<file path="config.mk">
export PLATFORM = asap7
export DESIGN_NAME = biplex_frame_ctrl
export DESIGN_NICKNAME = d
export VERILOG_FILES = /design/src/rtl/biplex_pkg.sv /design/src/rtl/biplex_frame_ctrl.sv
export SDC_FILE = /design/constraint.sdc
export NUM_CORES = 1
export LEC_CHECK = 0
export BUFFER_PORTS_ARGS = -buffer_cell BUFx2_ASAP7_75t_R
export CAP_MARGIN = 25
export CORE_AREA = 1 1 5.1 5.3
export CORNER = WC
export DETAILED_ROUTE_END_ITERATION = 7
export DIE_AREA = 0 0 6.1 6.3
export MAX_ROUTING_LAYER = M5
export PLACE_DENSITY = 0.51
export SLEW_MARGIN = 20
export SYNTH_ARGS = -nofsm -noshare
export SYNTH_HDL_FRONTEND = slang
export SYNTH_SLANG_ARGS = --single-unit
</file>
<file path="constraint.sdc">
# times in ps, capacitances in fF
create_clock -name clk -period 275 [get_ports clk]
set_input_delay 55 -clock clk [delete_from_list [all_inputs] [get_ports clk]]
set_output_delay 55 -clock clk [all_outputs]
set_load 2 [all_outputs]
</file>
<file path="src/rtl/biplex_pkg.sv">
// Shared definitions for the biplex FFT reorder path: frame-sequencer state
// codes, default counter bus width and phase encoding.
package biplex_pkg;

  localparam int unsigned COUNT_W_DEFAULT = 34;

  // Frame sequencer states
  localparam logic [1:0] ST_IDLE = 2'd0;
  localparam logic [1:0] ST_CLR  = 2'd1;
  localparam logic [1:0] ST_UP   = 2'd2;
  localparam logic [1:0] ST_DOWN = 2'd3;

  typedef logic [1:0] state_t;

  // Values driven on the phase output
  localparam logic PHASE_UP = 1'b0;
  localparam logic PHASE_DN = 1'b1;

endpackage

</file>
<file path="src/rtl/biplex_frame_ctrl.sv">
// Frame sequencer for the biplex FFT reorder path. Drives an external up/down
// address counter through alternating ascending (0..N-1) and descending
// (N-1..0) phases of N cycles each, aligned to sync_in.
// Optional feature macro: BIPLEX_FRAME_CTRL_RESYNC_EN (restart on a misaligned
// sync_in and raise the sticky sync_err flag).
module biplex_frame_ctrl
  import biplex_pkg::*;
#(
  parameter int unsigned FFT_BITS = 5,
  parameter int unsigned COUNT_W  = COUNT_W_DEFAULT
) (
  input  logic               clk,
  input  logic               rst,
  input  logic               en,
  input  logic               sync_in,
  input  logic [COUNT_W-1:0] count_in,
  output logic               cnt_ena,
  output logic               cnt_updown,
  output logic               cnt_rst,
  output logic               sync_out,
  output logic               phase,
  output logic               busy
`ifdef BIPLEX_FRAME_CTRL_RESYNC_EN
  ,
  output logic               sync_err
`endif
);

  // Last address of a phase, N-1
  localparam logic [FFT_BITS-1:0] TOP = '1;

  state_t              state;
  state_t              state_nxt;
  logic [FFT_BITS-1:0] cnt_lo;
  logic                at_top;
  logic                at_zero;
  logic                resync_c;
  logic                unused_cnt_hi;

  // Only the low FFT_BITS of the counter carry the address
  assign cnt_lo        = count_in[FFT_BITS-1:0];
  assign unused_cnt_hi = ^count_in[COUNT_W-1:FFT_BITS];
  assign at_top        = (cnt_lo == TOP);
  assign at_zero       = (cnt_lo == '0);

  // State register
  always_ff @(posedge clk or posedge rst) begin
    if (rst) begin
      state <= ST_IDLE;
    end else begin
      state <= state_nxt;
    end
  end

  // Next-state and output decode from state and current count
  always_comb begin
    state_nxt  = state;
    cnt_ena    = 1'b0;
    cnt_updown = 1'b1;
    cnt_rst    = 1'b0;
    sync_out   = 1'b0;
    phase      = PHASE_UP;
    busy       = (state != ST_IDLE);
    resync_c   = 1'b0;
    case (state)
      ST_IDLE: begin
        if (sync_in && en) begin
          state_nxt = ST_CLR;
        end
      end
      ST_CLR: begin
        cnt_rst   = 1'b1;
        state_nxt = ST_UP;
      end
      ST_UP: begin
        cnt_ena  = !at_top;
        sync_out = at_zero;
        if (at_top) begin
          state_nxt = ST_DOWN;
        end
`ifdef BIPLEX_FRAME_CTRL_RESYNC_EN
        if (sync_in) begin
          state_nxt = ST_CLR;
          resync_c  = 1'b1;
        end
`endif
      end
      ST_DOWN: begin
        cnt_updown = 1'b0;
        phase      = PHASE_DN;
        cnt_ena    = !at_zero;
        if (at_zero) begin
          // A sync_in here is frame-aligned and needs no restart
          state_nxt = en ? ST_UP : ST_IDLE;
        end
`ifdef BIPLEX_FRAME_CTRL_RESYNC_EN
        else if (sync_in) begin
          state_nxt = ST_CLR;
          resync_c  = 1'b1;
        end
`endif
      end
      default: begin
        state_nxt = ST_IDLE;
      end
    endcase
  end

`ifdef BIPLEX_FRAME_CTRL_RESYNC_EN
  // Sticky flag recording any misaligned sync since reset
  always_ff @(posedge clk or posedge rst) begin
    if (rst) begin
      sync_err <= 1'b0;
    end else if (resync_c) begin
      sync_err <= 1'b1;
    end
  end
`endif

endmodule

</file>
==> results of run 1 <==
-- kinds of logic after synthesis --
family          synth area share (%)
buf+inv                        12.65
other cells                    1.807
simple gates                   31.93
compound gates                 22.29
flops                          31.33
-- report_power, final --
group	total (mW)	internal, mW	switching [mW]
Combinational	0.0246	0.0140	0.0105
Sequential	0.0128	0.00919	0.00356
Clock	0.0121	0.00847	0.00364
Total	0.0494	0.0317	0.0177
-- final timing paths --
| check | start | endpoint | slack (ps) | cells after the start |
|---|---|---|---|---|
| hold / removal | rst | state[0]$_DFFE_PP0P_ | 12 | 2 |
| hold reg to reg | state[0]$_DFFE_PP0P_ | state[1]$_DFFE_PP0P_ | 130 | 2 |
| max in group asynchronous | rst | state[1]$_DFFE_PP0P_ | 248 | 2 |
| setup / recovery | state[0]$_DFFE_PP0P_ | cnt_rst | -46 | 3 |
| min in group clk | en | state[1]$_DFFE_PP0P_ | 85 | 3 |
| setup reg to reg | state[1]$_DFFE_PP0P_ | state[0]$_DFFE_PP0P_ | -19 | 5 |
-- final cells by class --
type | instances | area, um2
fillers | 97 | 11.08
repair buffers | 22 | 1.837
multi-input cells | 13 | 1.312
well taps | 30 | 0.8748
flip-flops and latches | 2 | 0.7582
inverters | 5 | 0.2333
clock buffers | 3 | 0.2187
tie cells | 2 | 0.08748
-- critical path, cell delays in order, from the launching register on --
cell         delay, ps
DFFASRHQNx1        118
INVx1               38
AND2x2              37
BUFx6f              24
-- cell usage after synthesis, drive strengths merged --
cell type / count
AND3: 2
AND2: 1
AO21: 2
INV: 5
OR5: 1
NAND2: 1
AND5: 1
AO22: 1
OR3: 1
TIEHI: 1
NOR2: 1
OA21: 1
AOI21: 1
DFFASRHQN: 2
BUF: 1
-- timing repair --
action	in CTS	in global routing
gates resized for setup	10	0
cloned	0	0
pin swaps	1	1
setup buffers	3	2
setup endpoints to repair	7	8
-- placed cells by master (no fill, tap or decap), types with 2 or more instances in the layout --
master and n:
INVx1 4, DFFASRHQNx1 2, BUFx3 6, BUFx2 17, BUFx6f 2, TIEHIx1 2, AO21x1 2
-- metal layers --
metal / vias to the layer above / global-route usage [%] / share of wire, %
M4: 4 / 0.8028 / 11
M7: - / - / 0
M1: 122 / - / -
M3: 18 / 3.743 / 44
M2: 140 / 4.713 / 41
M6: 0 / - / 0
M5: 0 / 2.612 / 3.1
==> results.yml, run 1 <==
floorplan:
  coreArea_um2: 16.40
  io_pins: 44
  rows: 15
  dieArea_um2: 38.43
  fp.dieH_um: 6.300
  die_w_um: 6.100
  start_util_pct: 14.75
finish:
  design_area_um2: 5.322
  nNetsFinal: 87
  diodes: 0
  reg_top3: "state: 2 flops"
  syn2layout_area_growth_pct: 119.9
  post-route-util_pct: 32.44
  largest_register: "state"
  largest_register_ffs: 2
  fin_cells: 77
  layout-drive-gt1-share_pct: 63.83
synthesis:
  seq_area_frac_synth_pct: 31.33
  synth_area_leaders: "DFFASRHQNx1 31%, AO21x1 7.2%, INVx1 7.2%"
  ys_warn_count: 1
  syn_inst: 22
  yosysTopAreaCellShare_pct: 31.33
  syn_area_per_cell_um2: 0.1100
  synth.largest_area_cell: "DFFASRHQNx1"
  ys_types: 17
  ys_ff_latch: 2
  syn_area_um2: 2.420
drt:
  m3WireLength_um: 28
  drt_wl_total_um: 64
  ant_nets: 0
  viasPerCell: 3.688
  vias: 284
  wire_per_inst_um: 0.8312
  first_iter_violations: 0
  wl_m2_um: 26
  drc: 0
  wl_m4_um: 7
  first_pass_iters: 1
power_and_ir_drop:
  power_uw: 49.43
  ir_worst_vdd_v: 0.002317
  cellPowerDensity_mw_per_mm2: 9289
  p_leak_nw: 73.05
grt:
  grt_pass1_vias: 309
  grt_first_pass_wirelength_um: 106
  gr-usage-all-layers_pct: 3.078
  grt_overflow: 0
  grt_max_degree: 7
clocking:
  holdBufCountCts: 0
  cts_root_buf: "BUFx2"
  cts-buffers-inserted: 3
  clock_sinks: 2
  ctsHtreeMaxLevel: 1
  clockBufferDepth: 2
  clock_latency_ps: 48
  clk_pin_slew_ps: 11
  cts_tree: "done"
timing:
  period_share_pct: 116.8
  finalSetupTns_ps: -255.1
  worst_pin_slew_ps: 89.82
  clock.fmax_ghz: 3.113
  min_period_ps: 321.3
  hold_violations: 0
  rsz0062_at_grt: "true"
  finClkSkew_ps: 1.550
  holdWs_ps: 11.96
  relSlewSlack_pct: 71.93
  drv_slew: 0
  setup_ws_ps: -46.26
  finalSetupViolCount: 7
job:
  drv_cap: 0
placement:
  dpl_cell_area_um2: 4.505
  io_buffer_count: 14
  dp_hpwl_um: 53.50
  gp_congestion: 0.4996
  pre_cts_slack_ps: -35.33
  dp.cells: 69
status:
  status: "finished with violations"
  failed_checks: "negative setup slack"
critical_path:
  path_class: "flop to output pin"
  cp-end-kind: "output pin"
  required_ps: 220
  start_kind: "flop"
  arrival_ps: 266
  critPathMaxFanout: 6
min_path:
  hp-class: "input pin to async pin"
Note: power is estimated with default switching activity, not from simulation.
==> run 2, diff against run 1 <==
BUFFER_PORTS_ARGS = default   (was -buffer_cell BUFx2_ASAP7_75t_R)
DONT_BUFFER_PORTS = 1   (was default)
PLACE_DENSITY = 0.3   (was 0.51)
==> results.yml, run 2 (synthesis gave the netlist of run 1 again) <==
status:
  status: "finished with violations"
  failed_checks: "negative setup slack"
finish:
  nNetsFinal: 72
  final_cell_mix: "7 x BUFx2, 3 x INVx1"
  largest_register: "state"
  syn2layout_area_growth_pct: 74.72
  layout-drive-gt1-share_pct: 53.13
  diodes: 0
  fin_cells: 62
  final_common_cell: "BUFx2"
  largest_register_ffs: 2
  reg_top3: "state: 2 flops"
job:
  drv_cap: 0
min_path:
  hp-class: "input pin to async pin"
critical_path:
  slowest_stage: "DFFASRHQNx1"
  path_class: "flop to output pin"
  required_ps: 220
  critPathMaxFanout: 6
  arrival_ps: 248
  crit_chain: "INVx1, AND3x2"
  worst-r2r-setup-slack_ps: -2
  start_kind: "flop"
  slowest_delay_ps: 116
  cp-end-kind: "output pin"
power_and_ir_drop:
  power.switching_uw: 17.86
  p_clk_share_pct: 25.6
  cellPowerDensity_mw_per_mm2: 10980
  sw_frac_of_total_pct: 38.47
  ir_worst_vdd_v: 0.002462
  p_leak_nw: 46.80
  combPwrFrac_pct: 52.1
  p_seq_share_pct: 22.2
  internal-power_uw: 28.52
clocking:
  cts-buffers-inserted: 3
  ctsHtreeMaxLevel: 1
  cts_tree: "done"
  clockBufferDepth: 2
  clk_pin_slew_ps: 11
  clock_sinks: 2
  clock_latency_ps: 47
  cts_root_buf: "BUFx2"
timing:
  clock.fmax_ghz: 3.297
  drv_slew: 0
  finalSetupViolCount: 7
  setup_ws_ps: -28.34
  hold_violations: 0
  min_period_ps: 303.3
  worst_pin_slew_ps: 84.86
  relSlewSlack_pct: 73.48
  period_share_pct: 110.3
  finClkSkew_ps: 1.436
  rsz0062_at_grt: "true"
  holdWs_ps: 12.51
placement:
  dp.cells: 54
  io_buffer_count: 0
  dp_hpwl_um: 53.90
  gp_congestion: 0.5232
grt:
  grt_pass1_vias: 262
  gr-usage-all-layers_pct: 3.103
  grt_first_pass_wirelength_um: 100
  grt_overflow: 0
  grt_max_degree: 8
drt:
  wire_per_inst_um: 1.081
  first_pass_iters: 2
  vias: 225
  first_iter_violations: 1
  viasPerCell: 3.629
  drt_wl_total_um: 67
  ant_nets: 0
  drc: 0
floorplan:
  fp.dieH_um: 6.300
  dieArea_um2: 38.43
  io_pins: 44
  rows: 15
  die_w_um: 6.100
  coreArea_um2: 16.40
  start_util_pct: 14.75
[run 2: cell count changes in the layout (fill, tap and decap cells not counted), sizes merged]
cell	change
BUF	-15
[run 2: power by group through the flow]
stage,Clock [mW],Combinational [mW],Sequential [mW]
after floorplan,0,0.0157,0.00998
after global placement,0,0.0139,0.0136
after detailed placement,0,0.0139,0.0137
after CTS,0.0122,0.0247,0.0103
after global routing,0.0126,0.0255,0.0104
final,0.0119,0.0242,0.0103
[run 2: metal layers]
metal | GRT usage (%) | wire length, um | vias up
M1 | - | - | 92
M2 | 3.176 | 20 | 102
M3 | 4.068 | 28 | 23
M4 | 1.720 | 12 | 8
M5 | 3.047 | 6 | 0
M6 | - | 0 | 0
M7 | - | 0 | -
[run 2: worst paths after layout]
| check | startpoint | end | cells after the start |
|---|---|---|---|
| max | state[1]$_DFFE_PP0P_ | sync_out | 2 |
| max in group asynchronous | rst | state[0]$_DFFE_PP0P_ | 2 |
| min reg2reg | state[0]$_DFFE_PP0P_ | state[0]$_DFFE_PP0P_ | 2 |
| min in group clk | en | state[1]$_DFFE_PP0P_ | 2 |
| max reg2reg | state[1]$_DFFE_PP0P_ | state[0]$_DFFE_PP0P_ | 4 |
| min | rst | state[1]$_DFFE_PP0P_ | 2 |
[run 2: final cells by class]
type | count | area (um2)
fill | 89 | 12.17
multi-input combinational | 13 | 1.429
tap | 30 | 0.8748
sequential | 2 | 0.7582
timing repair buffer | 7 | 0.6124
inverter | 5 | 0.2479
clock buffer | 3 | 0.2187
tie | 2 | 0.08748
[run 2: what timing repair did]
action,CTS,global route
pin swaps,1,0
resized for setup,4,0
endpoints found under the hold margin,2,0
setup buffers,4,0
hold buffers,1,0
setup endpoints to repair,6,7
[run 2: worst max-delay path, delay by kind of cell, from the launching register on]
| kind | cells | cell delay (ps) |
|---|---|---|
| DFF | 1 | 116 |
| and+or+nand+nor | 1 | 52 |
| buffers and inverters | 1 | 32 |
[run 2: stage by stage]
stage	util [%]	total power, mW	setup slack [ps]	instance area, um2	setup TNS, ps
after floorplan	-	0.02565	16.45	2.464	0
after global placement	20.80	0.02744	9.288	3.412	0
after detailed placement	20.80	0.02757	9.790	3.412	0
after CTS	25.78	0.04720	-30.63	4.228	-141.8
after global routing	25.78	0.04842	-36.58	4.228	-185.1
final	25.78	0.04643	-28.34	4.228	-133.3
==> run 3, diff against run 2 <==
CELL_PAD_IN_SITES_DETAIL_PLACEMENT = 1   (was default)
CELL_PAD_IN_SITES_GLOBAL_PLACEMENT = 1   (was default)
CTS_CLUSTER_DIAMETER = 50   (was default)
PLACE_DENSITY = 0.4   (was 0.3)
==> results.yml, run 3 (synthesis gave the netlist of run 1 again) <==
placement:
  dpl_cell_area_um2: 3.412
  dp.cells: 54
  io_buffer_count: 0
  gp_congestion: 0.5304
  dp_hpwl_um: 54.40
  pre_cts_slack_ps: 7.281
finish:
  layout-drive-gt1-share_pct: 52.94
  design_area_um2: 4.243
  multi_input_area_um2: 1.312
  largest_register: "state"
  largest_register_ffs: 2
  nNetsFinal: 74
  diodes: 0
  final_common_cell: "BUFx2"
  post-route-util_pct: 25.87
  final-seq-area_um2: 0.7582
  final_cell_mix: "10 x BUFx2, 3 x INVx1"
  reg_top3: "state: 2 flops"
  fill_cells: 104
  fin_cells: 64
  syn2layout_area_growth_pct: 75.32
grt:
  grt_pass1_vias: 274
  grt_max_degree: 8
  grt_first_pass_wirelength_um: 100
  grt_overflow: 0
  gr-usage-all-layers_pct: 2.901
timing:
  min_period_ps: 302.4
  finalSetupViolCount: 7
  period_share_pct: 110.0
  relSlewSlack_pct: 73.62
  clock.fmax_ghz: 3.306
  drv_slew: 0
  holdWs_ps: 12.93
  worst_pin_slew_ps: 84.43
  rsz0062_at_grt: "true"
  finalSetupTns_ps: -131.1
  hold_violations: 0
  setup_ws_ps: -27.44
  finClkSkew_ps: 1.614
critical_path:
  path_class: "flop to output pin"
  required_ps: 220
  crit_start: "state[1]$_DFFE_PP0P_"
  rr_worst_depth: 4
  critPathMaxFanout: 6
  cp-end-kind: "output pin"
  worst-r2r-setup-slack_ps: -3
  r2r_end: "state[0]$_DFFE_PP0P_"
  start_kind: "flop"
  r2r-start: "state[1]$_DFFE_PP0P_"
  arrival_ps: 247
floorplan:
  io_pins: 44
  rows: 15
  die_w_um: 6.100
  coreArea_um2: 16.40
  fp.dieH_um: 6.300
  start_util_pct: 14.75
  dieArea_um2: 38.43
job:
  drv_cap: 0
power_and_ir_drop:
  ir_worst_vdd_v: 0.003411
  power_uw: 47.02
  cellPowerDensity_mw_per_mm2: 11080
  p_leak_nw: 46.16
drt:
  wire_per_inst_um: 1.031
  ant_nets: 0
  vias: 252
  drt_wl_total_um: 66
  viasPerCell: 3.938
  first_pass_iters: 1
  first_iter_violations: 0
  drc: 0
status:
  status: "finished with violations"
  failed_checks: "negative setup slack"
clocking:
  clockBufferDepth: 2
  clock_latency_ps: 47
  cts_root_buf: "BUFx2"
  clock_sinks: 2
  cts-buffers-inserted: 3
  clk_pin_slew_ps: 11
  cts_tree: "done"
  ctsHtreeMaxLevel: 1
min_path:
  hp-class: "input pin to async pin"
-- run 3: layout make-up --
type / instances / share of cell area, %
Multi-Input combinational cell: 13 / 30.93
Tap cell: 30 / 20.62
Sequential cell: 2 / 17.87
Timing Repair Buffer: 9 / 17.53
Inverter: 5 / 5.842
Clock buffer: 3 / 5.155
Tie cell: 2 / 2.062
-- run 3: per-layer routing --
layer	wire, um	global-route usage (%)	vias to the layer above
M1	-	-	96
M2	22	3.783	126
M3	27	4.068	22
M4	8	0.8028	8
M5	7	2.394	0
M6	0	-	0
M7	0	-	-
-- run 3: worst max path at each step --
stage / end / slack [ps] / depth (start not counted)
2_1_floorplan: sync_out / 16 / 3
3_3_place_gp: sync_out / 10 / 2
3_5_place_dp: sync_out / 7 / 2
4_1_cts: sync_out / -31 / 2
5_1_grt: sync_out / -37 / 2
6_report: sync_out / -27 / 2
-- run 3: report_power, final --
part | total, mW | leakage [nW] | internal [mW] | switching, mW
clock network | 0.0119 | 2.83 | 0.00847 | 0.00340
logic | 0.0248 | 38.0 | 0.0122 | 0.0126
registers | 0.0104 | 5.36 | 0.00919 | 0.00117
total | 0.0470 | 46.2 | 0.0298 | 0.0171
-- run 3: critical path, cell delays in order, from the launching register on --
cell         delay (ps)
DFFASRHQNx1         116
INVx1                32
AND3x2               52
-- run 3: timing repair --
action / CTS / global route
pin swaps: 0 / 1
endpoints found under the setup margin: 6 / 7
gates resized for setup: 2 / 0
gates cloned: 0 / 0
endpoints found under the hold margin: 2 / 0
setup buffers: 6 / 0
hold buffers: 1 / 0
